### config.mk
export PLATFORM = asap7
export DESIGN_NAME = alu_sequencer
export DESIGN_NICKNAME = d
export VERILOG_FILES = /design/src/rtl/alu_sequencer.sv
export SDC_FILE = /design/constraint.sdc
export NUM_CORES = 1
export LEC_CHECK = 0
export BUFFER_PORTS_ARGS = -buffer_cell BUFx2_ASAP7_75t_R
export CORE_UTILIZATION = 55
export CORNER = BC
export CTS_CLUSTER_SIZE = 24
export DETAILED_ROUTE_END_ITERATION = 7
export PLACE_DENSITY = 0.89
export SLEW_MARGIN = 20
export SYNTH_ARGS = -nofsm -noshare
export SYNTH_HDL_FRONTEND = slang
export SYNTH_SLANG_ARGS = --single-unit
### constraint.sdc
# times in ps, capacitances in fF
create_clock -name CLK50M -period 730 [get_ports CLK50M]
set_input_delay 36.5 -clock CLK50M [delete_from_list [all_inputs] [get_ports CLK50M]]
set_output_delay 36.5 -clock CLK50M [all_outputs]
set_load 2 [all_outputs]
### src/rtl/alu_sequencer.sv
// Step-driven A/B ALU sequencer: operands enter one per STEP, a single EXEC cycle registers result and flags.
// Optional build macro ALU_SEQ_SATURATE_EN makes ADD/SUB saturate on signed overflow.
module alu_sequencer #(
  parameter int N   = 8,
  parameter int SHW = $clog2(N)
) (
  input  logic         CLK50M,
  input  logic         RST,
  input  logic [N-1:0] INPUT,
  input  logic [2:0]   OPSEL,
  input  logic         STEP,
  input  logic         CHAIN,
  output logic [N-1:0] A_q,
  output logic [N-1:0] B_q,
  output logic [N-1:0] C_q,
  output logic         V,
  output logic         C,
  output logic         Neg,
  output logic         Z,
  output logic [1:0]   STATE,
  output logic         DONE
);

  typedef enum logic [1:0] {
    LOAD_A = 2'b00,
    LOAD_B = 2'b01,
    EXEC   = 2'b10,
    SHOW   = 2'b11
  } state_t;

  localparam logic [2:0] OP_ADD   = 3'b000;
  localparam logic [2:0] OP_SUB   = 3'b001;
  localparam logic [2:0] OP_AND   = 3'b010;
  localparam logic [2:0] OP_OR    = 3'b011;
  localparam logic [2:0] OP_XOR   = 3'b100;
  localparam logic [2:0] OP_SHL   = 3'b101;
  localparam logic [2:0] OP_SHR   = 3'b110;
  localparam logic [2:0] OP_PASSB = 3'b111;

  state_t         state_r;
  state_t         state_nxt_s;
  logic [2:0]     op_r;
  logic           load_a_s;
  logic           a_from_c_s;
  logic           load_b_s;
  logic           exec_s;

  logic [SHW-1:0] amt_s;
  logic [N:0]     add_s;
  logic [N:0]     sub_s;
  logic [N:0]     shl_s;
  logic [N:0]     shr_s;
  logic [N-1:0]   raw_s;
  logic [N-1:0]   res_s;
  logic           v_s;
  logic           c_s;

  assign STATE = state_r;

  // Next-state and register-load enables; EXEC is a single unconditional cycle that ignores STEP.
  always_comb begin
    state_nxt_s = state_r;
    load_a_s    = 1'b0;
    a_from_c_s  = 1'b0;
    load_b_s    = 1'b0;
    exec_s      = 1'b0;
    case (state_r)
      LOAD_A: begin
        if (STEP) begin
          load_a_s    = 1'b1;
          state_nxt_s = LOAD_B;
        end else begin
          state_nxt_s = LOAD_A;
        end
      end
      LOAD_B: begin
        if (STEP) begin
          load_b_s    = 1'b1;
          state_nxt_s = EXEC;
        end else begin
          state_nxt_s = LOAD_B;
        end
      end
      EXEC: begin
        exec_s      = 1'b1;
        state_nxt_s = SHOW;
      end
      SHOW: begin
        if (STEP) begin
          load_a_s    = 1'b1;
          a_from_c_s  = CHAIN;
          state_nxt_s = LOAD_B;
        end else begin
          state_nxt_s = SHOW;
        end
      end
      default: begin
        state_nxt_s = LOAD_A;
      end
    endcase
  end

  // ALU: one extra bit on each path carries the carry-out or the last bit shifted out.
  always_comb begin
    amt_s = B_q[SHW-1:0];
    add_s = {1'b0, A_q} + {1'b0, B_q};
    sub_s = {1'b0, A_q} + {1'b0, ~B_q} + {{N{1'b0}}, 1'b1};
    shl_s = {1'b0, A_q} << amt_s;
    shr_s = {A_q, 1'b0} >> amt_s;
    raw_s = {N{1'b0}};
    v_s   = 1'b0;
    c_s   = 1'b0;
    case (op_r)
      OP_ADD: begin
        raw_s = add_s[N-1:0];
        c_s   = add_s[N];
        v_s   = (A_q[N-1] == B_q[N-1]) && (add_s[N-1] != A_q[N-1]);
      end
      OP_SUB: begin
        raw_s = sub_s[N-1:0];
        c_s   = sub_s[N];
        v_s   = (A_q[N-1] != B_q[N-1]) && (sub_s[N-1] != A_q[N-1]);
      end
      OP_AND: begin
        raw_s = A_q & B_q;
      end
      OP_OR: begin
        raw_s = A_q | B_q;
      end
      OP_XOR: begin
        raw_s = A_q ^ B_q;
      end
      OP_SHL: begin
        raw_s = shl_s[N-1:0];
        c_s   = shl_s[N];
      end
      OP_SHR: begin
        raw_s = shr_s[N:1];
        c_s   = shr_s[0];
      end
      OP_PASSB: begin
        raw_s = B_q;
      end
      default: begin
        raw_s = {N{1'b0}};
      end
    endcase
  end

  // Final result: optional clamp toward the sign of A when ADD/SUB overflows.
  always_comb begin
`ifdef ALU_SEQ_SATURATE_EN
    if (((op_r == OP_ADD) || (op_r == OP_SUB)) && v_s) begin
      if (A_q[N-1]) begin
        res_s = {1'b1, {(N-1){1'b0}}};
      end else begin
        res_s = {1'b0, {(N-1){1'b1}}};
      end
    end else begin
      res_s = raw_s;
    end
`else
    res_s = raw_s;
`endif
  end

  // State, operand, result and flag registers; RST wins over any STEP in the same cycle.
  always_ff @(posedge CLK50M) begin
    if (RST) begin
      state_r <= LOAD_A;
      op_r    <= 3'b000;
      A_q     <= {N{1'b0}};
      B_q     <= {N{1'b0}};
      C_q     <= {N{1'b0}};
      V       <= 1'b0;
      C       <= 1'b0;
      Neg     <= 1'b0;
      Z       <= 1'b0;
      DONE    <= 1'b0;
    end else begin
      state_r <= state_nxt_s;
      DONE    <= exec_s;
      if (load_a_s) begin
        A_q  <= a_from_c_s ? C_q : INPUT;
        op_r <= OPSEL;
      end
      if (load_b_s) begin
        B_q <= INPUT;
      end
      if (exec_s) begin
        C_q <= res_s;
        V   <= v_s;
        C   <= c_s;
        Neg <= res_s[N-1];
        Z   <= (res_s == {N{1'b0}});
      end
    end
  end

endmodule
==> Word-level counts from Yosys, hierarchy flattened <==
Index checks and enable logic that the tools add are counted.
{ "word_totals": {"register_bits": 34, "in_bits": 15, "output_inout_bits": 31} }
{ "classes": {"addsub": 3, "n_eq_ne": 14, "n_shift": 2, "n_mux": 14, "bitwise": 4, "n_reduce_logical": 6} }
{ "ops": {"columns": ["operator", "count"], "rows": [
  ["8-bit case mux with 8 select lines", 1],
  ["8-bit by 8-bit adder with 9-bit output", 2],
  ["3-bit == test (second input constant)", 4],
  ["9-bit by 1-bit adder with 9-bit output (second input constant)", 1],
  ["8-bit by 3-bit left shift with 9-bit output", 1],
  ["9-bit by 3-bit >> shifter with 9-bit output", 1],
  ["8-bit AND", 1],
  ["8-bit logical NOT", 1],
  ["8-bit two-way mux", 1],
  ["8-bit NOT", 1],
  ["8-bit bitwise OR", 1],
  ["2-bit case mux with 4 select lines", 1],
  ["8-bit XOR", 1],
  ["1-bit two-way mux", 7],
  ["3-bit by 2-bit == test with 1-bit output (second input constant)", 2],
  ["2-bit == test (second input constant)", 2],
  ["2-bit two-way mux", 2],
  ["1-bit case mux with 4 select lines", 1],
  ["3-bit by 1-bit == test with 1-bit output (second input constant)", 1],
  ["3-bit logical NOT", 1],
  ["1-bit inequality test", 3],
  ["2-bit by 1-bit == test with 1-bit output (second input constant)", 1],
  ["1-bit logical AND", 2],
  ["2-bit logical NOT", 1],
  ["3 further kinds", 3]
]} }

==> Longest topological paths before layout <==
Gate-level depths: netlist (run 1).
{ "depth": {"word_depth": 6, "depth_mapped": 13} }

==> Least setup slack after synthesis (run 1) <==
No wires, ideal clock.
{ "synth_timing": {"kind": "register -> register", "from": "register B_q[0]", "to": "register Z", "t_arrival_ps": 309.9, "t_required_ps": 714.7, "path_slack_ps": 404.8, "path_stages_with_launch": 13, "n_path_buf": 2, "synth_period_minus_slack_ps": 325.2, "path_cell_list": "DFFHQNx1 BUFx2 BUFx2 NOR2x1 FAx1 INVx1 FAx1 XNOR2x2 OA222x2 OA211x2 OA21x2 AND5x1 AO33x2"} }
{ "synth_via": {"elab_chain_cells": 5, "word_cells_on_any_way": 11} }
{ "synth_rtl": {"columns": ["item", "line_no", "rtl"], "rows": [
  ["start: declaration", "14", "output logic [N-1:0] B_q,"],
  ["start signal: assignment", "173", "B_q <= {N{1'b0}};"],
  ["8-bit NOT", "107", "sub_s = {1'b0, A_q} + {1'b0, ~B_q} + {{N{1'b0}}, 1'b1};"],
  ["8-bit by 8-bit adder with 9-bit output", "107", null],
  ["9-bit by 1-bit adder with 9-bit output", "107", null],
  ["8-bit case mux with 8 select lines *", "113", "case (op_r)"],
  ["8-bit logical NOT *", "195", "Z <= (res_s == {N{1'b0}});"],
  ["end signal: assignment", "195", null],
  ["end: declaration", "19", "output logic Z,"]
]} }
Mark *: on every way between the ends. The rest lies on a longest branch, timed or not.
A chain may end at the register's enable or synchronous reset.

==> Final worst setup path (run 1) <==
Same ends and word-level chain as after synthesis.

==> impl_metrics.json, run 1 <==
{
  "status": "completed",
  "ioPinCount": 46,
  "routedWlPerCell_um": 2.30,
  "synthCells": 413,
  "synth.area.top_cells": "DFFHQNx1 20%, OA211x2 12%, NAND2x1 7.7%",
  "cp_common_cell": "INVx1",
  "cts_buffers": 5,
  "timing.rr.end": "Z",
  "cp_max_fo": 24,
  "rows": 34,
  "port_buffers": 45,
  "gp_congestion": 0.615,
  "reg2reg_from": "B_q[0]",
  "finalSetupViolations": 0,
  "postSynthAreaPerCell_sq_um": 0.116,
  "cp_slowest_cell": "DFFHQNx1",
  "path_class": "reg2reg",
  "fin_crit_sh": 0.563,
  "rsz0062_at_grt": "false",
  "hold_viol": 0,
  "relSlewSlack": 0.553,
  "hold_buffers": 0,
  "path_cells": "INVx1 -> NAND2x1 -> INVx1 -> FAx1 -> AND4x1 -> AO221x1 -> AOI211x1 -> OA211x2 -> AND3x1 -> AND5x1 -> AO33x2",
  "fmax_mhz": 2430,
  "yosysTopAreaCellShare": 0.201,
  "yosys_warnings": 1,
  "post-cts-setup-buffer-count": 0,
  "end_kind": "flip-flop",
  "whs_endpoint": "op_r[1]",
  "drc": 0,
  "clock-root-buffer": "BUFx2",
  "min_path_cells": 2,
  "htreeDepth": 2,
  "fin_crit_ps": 411,
  "leakage_uw": 0.0326,
  "wl_m4_um": 173,
  "worstMarginPinSlew_ps": 143,
  "grt_max_degree": 25,
  "area_growth_pct": 5.54,
  "cp.arrival_ps": 442,
  "p_clk_frac": 0.135,
  "synth_area_sq_um": 47.9,
  "track_usage": 0.109,
  "clock-sinks": 33,
  "yosys.area.top_type": "DFFHQNx1",
  "nets": 442,
  "cts_resized": 0,
  "grt_overflow": 0,
  "dr.pass1.iters": 4,
  "slew_violations": 0,
  "synth-seq-cells": 33,
  "crit_path_start_kind": "flip-flop",
  "min_path_type": "in2reg",
  "switching_share": 0.398,
  "crit_path_max_incr_delay_ps": 96,
  "dpl.hpwl_um": 863,
  "switching_power_uw": 107,
  "crit_start": "B_q[0]",
  "core_area_sq_um": 85.3,
  "drv_cap": 0,
  "clockBufferDepth": 2,
  "tns_ps": 0,
  "worstRegToRegCells": 11,
  "fin_skew_ps": 2.85,
  "wl_mm": 1.13,
  "finalPower_uw": 269,
  "ir_worst_vdd_v": 0.00124,
  "grt_pass1_wl_mm": 1.79,
  "synth_fp_nets": 431,
  "initial_utilization": 0.561,
  "die_height_um": 11.3,
  "p_int_uw": 162,
  "vias": 4102,
  "hp-start": "OPSEL[1]",
  "worst_ep_required_time_ps": 761,
  "combPwrFrac": 0.493,
  "initialDrtViolationCount": 133,
  "m3_length_um": 551,
  "wl_m2_um": 350,
  "grt_pass1_vias": 3686,
  "diodes": 0,
  "chipWidth_um": 11.3,
  "p_per_area_mw_per_mm2": 5320,
  "r2r_slack_ps": 319,
  "drtAntennaViolNets": 0,
  "seq_area_frac_synth": 0.201,
  "cts.clk_slew.worst_paths_ps": 21,
  "fill_cells": 422,
  "seqPwrFrac": 0.372,
  "clk_latency_ps": 37,
  "vias_per_cell": 8.34,
  "die_area_sq_um": 128,
  "cts_tree": "done",
  "ys_types": 38,
  "post_route_cells_drive_above_1_share": 0.446
}
==> state kept, by name, indices dropped and copies added (netlist names) <==
register and cells:
B_q 8, STATE 2, DONE 1, V 1
C 1, Z 1, A_q 8, op_r 3
C_q 8
==> Yosys cell counts (all sizes together) <==
| cell type | n |
|---|---|
| AND2 | 11 |
| AND3 | 12 |
| AND4 | 6 |
| AND5 | 3 |
| AO21 | 21 |
| AO22 | 4 |
| AO221 | 5 |
| AO32 | 2 |
| AO33 | 1 |
| AOI21 | 4 |
| AOI211 | 13 |
| AOI22 | 2 |
| AOI221 | 1 |
| BUF | 41 |
| DFFHQN | 33 |
| FA | 3 |
| INV | 43 |
| MAJ | 12 |
| NAND2 | 42 |
| NOR2 | 11 |
| NOR3 | 1 |
| OA21 | 21 |
| OA211 | 51 |
| OA22 | 3 |
| OA222 | 4 |
| OA33 | 2 |
| OAI21 | 8 |
| OAI22 | 2 |
| OR2 | 13 |
| OR3 | 15 |
| OR4 | 6 |
| OR5 | 1 |
| XNOR2 | 12 |
| XOR2 | 4 |
==> cells by family (layout without fill, tap and decap cells) <==
| group | count (synthesis) | count (layout) | synth area share |
|---|---|---|---|
| xor+xnor | 16 | 16 | 0.0536 |
| buf+inv | 84 | 95 | 0.106 |
| flops | 33 | 33 | 0.201 |
| simple gates | 121 | 121 | 0.229 |
| compound gates | 144 | 144 | 0.365 |
| fa+ha+maj | 15 | 15 | 0.0457 |
==> cells in the final DEF, fill, tap and decap left out, types with 6 or more instances in the layout <==
cell type	count
AO21x1	21
NAND2x1	42
AND3x1	12
XNOR2x2	12
MAJx2	12
INVx1	40
AOI211x1	13
NOR2x1	11
OR2x2	13
DFFHQNx1	33
OR4x1	6
OA21x2	21
OAI21x1	8
OA211x2	51
AND4x1	6
AND2x2	11
BUFx2	51
OR3x1	15
==> final cells by class <==
class                   count  area (sq um)  area share
well taps                  68          1.98      0.0392
clock buffers               7         0.554      0.0110
inverters                  43          1.92      0.0381
flip-flops and latches     33          9.62       0.190
repair buffers             45          3.28      0.0649
multi-input cells         296          33.2       0.656
==> critical path: cells and delay by family, from the launching register on <==
kind,cells,cell delay (ps)
AND/OR/NAND/NOR,4,99
buffers and inverters,2,80
adder cells (fa/ha/maj),1,42
flip-flops,1,96
AO/OA/AOI/OAI,4,77
==> routing by layer <==
metal / vias up / track usage / part of all wire
M7: - / 0 / 0
M6: 0 / 0 / 0.0026
M5: 4 / 0.0370 / 0.048
M4: 68 / 0.0328 / 0.15
M3: 429 / 0.218 / 0.49
M2: 2100 / 0.243 / 0.31
M1: 1501 / - / -
==> power by group through the flow <==
stage / registers (uW) / clock network (uW) / logic, uW
finish: 100 / 36.2 / 133
global placement: 102 / 0 / 129
detailed placement: 102 / 0 / 131
CTS: 99.6 / 36.4 / 131
floorplan: 85.7 / 0 / 132
global route: 101 / 38.4 / 137
==> worst max path at each step <==
stage | to | slack, ps | cells after the start
after floorplan | Z | 405 | 12
after global placement | Z | 334 | 10
after detailed placement | Z | 325 | 10
after CTS | Z | 329 | 10
after global routing | Z | 309 | 11
final | Z | 319 | 11
==> metrics by stage <==
| stage | instances | worst slack, ps | instance area [sq um] | hold WS, ps | util |
|---|---|---|---|---|---|
| finish | 492 | 319 | 50.5 | 18.0 | 0.593 |
| global route | 492 | 309 | 50.5 | 15.8 | 0.593 |
| CTS | 492 | 329 | 50.5 | 17.8 | 0.593 |
| detailed placement | 485 | 325 | 50.0 | 42.6 | 0.586 |
| global placement | 485 | 334 | 50.0 | 42.7 | 0.586 |
| floorplan | 413 | 405 | 47.9 | 31.8 | - |
No activity file was read; power rests on OpenSTA's default activity.
==> run 2, diff against run 1 <==
- clock period: 730 -> 410 ps (I/O delays scaled with it)
==> impl_metrics.json, run 2 (synthesized netlist as in run 1, its figures left out) <==
{
  "finalSetupViolations": 0,
  "area_growth_pct": 6.55,
  "cp.arrival_ps": 348,
  "initialDrtViolationCount": 135,
  "rsz0062_at_grt": "false",
  "core_area_sq_um": 85.3,
  "dr.pass1.iters": 4,
  "grt_overflow": 0,
  "crit_path_start_kind": "flip-flop",
  "p_per_area_mw_per_mm2": 9570,
  "wl_mm": 1.16,
  "reg2reg_from": "B_q[1]",
  "leakage_uw": 0.0333,
  "slew_violations": 0,
  "nets": 447,
  "end_kind": "flip-flop",
  "fin_crit_sh": 0.777,
  "cts.clk_slew.worst_paths_ps": 22,
  "finalPower_uw": 488,
  "finish.utilization": 0.598,
  "die_area_sq_um": 128,
  "status": "completed",
  "finalInstanceArea_sq_um": 51.0,
  "hp-start": "OPSEL[1]",
  "hold_buffers": 0,
  "rows": 34,
  "drv_cap": 0,
  "hold_viol": 0,
  "multi_input_area_sq_um": 33.2,
  "clockBufferDepth": 2,
  "min_path_type": "in2reg",
  "clk_latency_ps": 37,
  "drtAntennaViolNets": 0,
  "relSlewSlack": 0.618,
  "grt_pass1_vias": 3695,
  "cts_buffers": 5,
  "vias": 4073,
  "gp_congestion": 0.624,
  "post-cts-setup-buffer-count": 0,
  "post_route_cells_drive_above_1_share": 0.451,
  "dpl.hpwl_um": 873,
  "cp_max_fo": 20,
  "diodes": 0,
  "tns_ps": 0,
  "ioPinCount": 46,
  "fin_crit_ps": 318,
  "path_class": "reg2reg",
  "min_path_cells": 2,
  "grt_pass1_wl_mm": 1.79,
  "fill_cells": 427,
  "dpl_cell_area_sq_um": 50.4,
  "clock-sinks": 33,
  "largestRegisters": "A_q: 8 flops, B_q: 8 flops, C_q: 8 flops",
  "fmax_mhz": 3140,
  "timing.rr.end": "Z",
  "worst_ep_required_time_ps": 439,
  "routedWlPerCell_um": 2.33,
  "grt_max_degree": 24,
  "r2r_slack_ps": 92,
  "htreeDepth": 2,
  "clock-root-buffer": "BUFx2",
  "worstRegToRegCells": 11,
  "ir_worst_vdd_v": 0.00237,
  "cts_resized": 0,
  "fin_skew_ps": 3.42,
  "die_height_um": 11.3,
  "track_usage": 0.109,
  "port_buffers": 45,
  "chipWidth_um": 11.3,
  "worstMarginPinSlew_ps": 122,
  "drc": 0,
  "cts_tree": "done",
  "final_common_cell": "OA211x2",
  "regArea_sq_um": 9.62,
  "initial_utilization": 0.561,
  "vias_per_cell": 8.21,
  "whs_endpoint": "op_r[1]",
  "layout_common_cells": "51 x OA211x2, 50 x BUFx2, 42 x NAND2x1"
}
-- run 2: report_power, final --
group	total, uW	internal [uW]	switching, uW	leakage, uW
registers	172	139	33.3	0.00537
logic	243	124	119	0.0274
clock network	72.3	32.9	39.4	0.000446
-- run 2: per-layer routing --
| metal | wire, um | vias to the layer above | part of all wire | GRT usage |
|---|---|---|---|---|
| M2 | 391 | 2196 | 0.34 | 0.246 |
| M7 | 0 | - | 0 | 0 |
| M4 | 152 | 41 | 0.13 | 0.0321 |
| M5 | 35 | 0 | 0.030 | 0.0247 |
| M3 | 578 | 326 | 0.50 | 0.226 |
| M1 | - | 1510 | - | - |
| M6 | 0 | 0 | 0 | 0 |
-- run 2: metrics by stage --
stage | hold slack (ps) | setup slack [ps] | instances
after floorplan | 15.8 | 84.8 | 413
after global placement | 43.3 | 97.4 | 490
after detailed placement | 43.3 | 91.7 | 490
after CTS | 1.68 | 93.2 | 496
after global routing | 0.416 | 81.3 | 496
final | 1.33 | 91.5 | 496
-- run 2: final cells by class --
cell class              instances  share of cell area
flip-flops and latches         33               0.189
inverters                      43              0.0377
clock buffers                   6              0.0117
repair buffers                 50              0.0729
multi-input cells             296               0.650
well taps                      68              0.0389
-- run 2: worst max-delay path: stages (launching register included) --
cell	delay, ps
DFFHQNx1	38
BUFx3	27
INVx1	30
FAx1	31
INVx1	15
FAx1	27
XNOR2x2	27
OA222x2	24
OA211x2	20
OA21x2	18
AND5x1	30
AO33x2	22
-- run 2: worst max-delay path by stage --
stage	end	cells past startpoint	start	slack [ps]
floorplan	Z	12	B_q[0]	85
global placement	Z	11	B_q[1]	97
detailed placement	Z	11	B_q[1]	92
CTS	Z	11	B_q[1]	93
global route	Z	11	B_q[1]	81
finish	Z	11	B_q[1]	92
==> run 3, diff against run 2 <==
- CORE_UTILIZATION: 55 -> 54
- PLACE_DENSITY: 0.89 -> 0.9
- clock period: 410 -> 270 ps (I/O delays scaled with it)
==> impl_metrics.json, run 3 (synthesized netlist as in run 1, its figures left out) <==
{
  "grt_pass1_wl_mm": 2.04,
  "r2r_slack_ps": -7,
  "cts_buffers": 5,
  "leakage_uw": 0.0401,
  "diodes": 0,
  "hold_slack_ps": 3.43,
  "fin_skew_ps": 4.93,
  "crit_path_start_kind": "flip-flop",
  "rows": 34,
  "wl_mm": 1.34,
  "chipWidth_um": 11.4,
  "dr.pass1.iters": 6,
  "fin_crit_sh": 1.03,
  "seqPwrFrac": 0.267,
  "finalSetupViolations": 2,
  "status": "finished, violations left",
  "grt_overflow": 0,
  "initialDrtViolationCount": 114,
  "finalInstanceArea_sq_um": 57.2,
  "relSlewSlack": 0.659,
  "hold_viol": 0,
  "reg2reg_from": "B_q[0]",
  "layout_common_cells": "63 x BUFx2, 51 x OA211x2, 43 x BUFx3",
  "core_area_sq_um": 85.8,
  "area_growth_pct": 19.6,
  "setup_ws_ps": -7.44,
  "multi_input_area_sq_um": 33.4,
  "fin_crit_ps": 277,
  "cp-endpoint": "Z",
  "dpl_cell_area_sq_um": 54.4,
  "grt_max_degree": 23,
  "clockBufferDepth": 2,
  "combPwrFrac": 0.515,
  "p_per_area_mw_per_mm2": 15600,
  "cts_tree": "done",
  "final_common_cell": "BUFx2",
  "ioPinCount": 46,
  "die_area_sq_um": 130,
  "min_path_type": "in2reg",
  "clk_latency_ps": 41,
  "vias": 4543,
  "min_path_cells": 3,
  "slew_violations": 0,
  "p_clk_frac": 0.218,
  "cp.arrival_ps": 309,
  "ir_worst_vdd_v": 0.00413,
  "port_buffers": 45,
  "gp_congestion": 0.646,
  "routedWlPerCell_um": 2.41,
  "drtAntennaViolNets": 0,
  "clock-root-buffer": "BUFx2",
  "track_usage": 0.119,
  "grt_pass1_vias": 4087,
  "switching_share": 0.363,
  "fin_cells": 556,
  "die_height_um": 11.4,
  "drv_cap": 0,
  "post_route_cells_drive_above_1_share": 0.531,
  "post-place-ws_ps": -8.91,
  "path_class": "reg2reg",
  "violations": "negative setup slack",
  "largestRegisters": "A_q: 8 flops, B_q: 8 flops, C_q: 8 flops",
  "clock-sinks": 33,
  "worst_ep_required_time_ps": 301,
  "drc": 0,
  "worstMarginPinSlew_ps": 109,
  "vias_per_cell": 8.17,
  "dpl.hpwl_um": 965,
  "rsz0062_at_grt": "true",
  "end_kind": "flip-flop",
  "worstRegToRegCells": 11,
  "crit_start": "B_q[0]",
  "fmax_mhz": 3600,
  "fill_cells": 357,
  "p_int_uw": 570,
  "cp_max_fo": 3,
  "nets": 505,
  "initial_utilization": 0.558,
  "regArea_sq_um": 9.65,
  "cts.clk_slew.worst_paths_ps": 28,
  "htreeDepth": 2,
  "timing.rr.end": "Z",
  "finish.utilization": 0.667,
  "place_inst": 532,
  "switching_power_uw": 325
}
[run 3: final cells by class]
cell class	instances	share of cell area
inverter	43	0.0339
clock buffer	8	0.0222
sequential	33	0.169
multi-input combinational	296	0.584
tap	68	0.0346
timing repair buffer	108	0.157
[run 3: what timing repair did]
item                       4_1_cts  5_1_grt
setup endpoints to repair        2        6
setup buffers                    2        2
hold buffers                    12        1
gates resized for setup          5        2
pin swaps                       12       12
hold endpoints to repair        23        1
[run 3: worst min-delay path by stage]
stage / from / endpoint / slack, ps
2_1_floorplan: RST / A_q[5] / 9
3_3_place_gp: OPSEL[0] / op_r[0] / 36
3_5_place_dp: OPSEL[0] / op_r[0] / 36
4_1_cts: STEP / STATE[1] / 0.1
5_1_grt: OPSEL[0] / op_r[0] / 3
6_report: RST / STATE[1] / 3
[run 3: routing by layer]
metal	track usage	wire length (um)	vias up
M5	0.0382	65	0
M3	0.254	689	503
M7	0	0	-
M2	0.248	386	2322
M6	0	0	0
M1	-	-	1628
M4	0.0349	197	90
[run 3: through the flow]
stage / power, uW / setup TNS [ps]
floorplan: 593 / -43.6
global placement: 680 / -5.00
detailed placement: 686 / -11.6
CTS: 880 / -4.54
global route: 911 / -34.5
finish: 895 / -14.6
[run 3: power groups by stage]
stage | Combinational (uW) | Clock, uW | Sequential (uW)
after detailed placement | 441 | 0 | 244
after global routing | 471 | 200 | 240
after floorplan | 361 | 0 | 232
final | 461 | 195 | 239
after global placement | 436 | 0 | 244
after CTS | 450 | 192 | 237
[run 3: critical path, cell delays in order (launching register included)]
cell	delay [ps]
DFFHQNx2	55
INVx2	13
NAND2x1	10
INVx1	11
FAx1	20
MAJx2	27
OA211x2	23
OR3x1	21
XNOR2x2	21
OA211x2	20
AND5x1	28
AO33x2	22
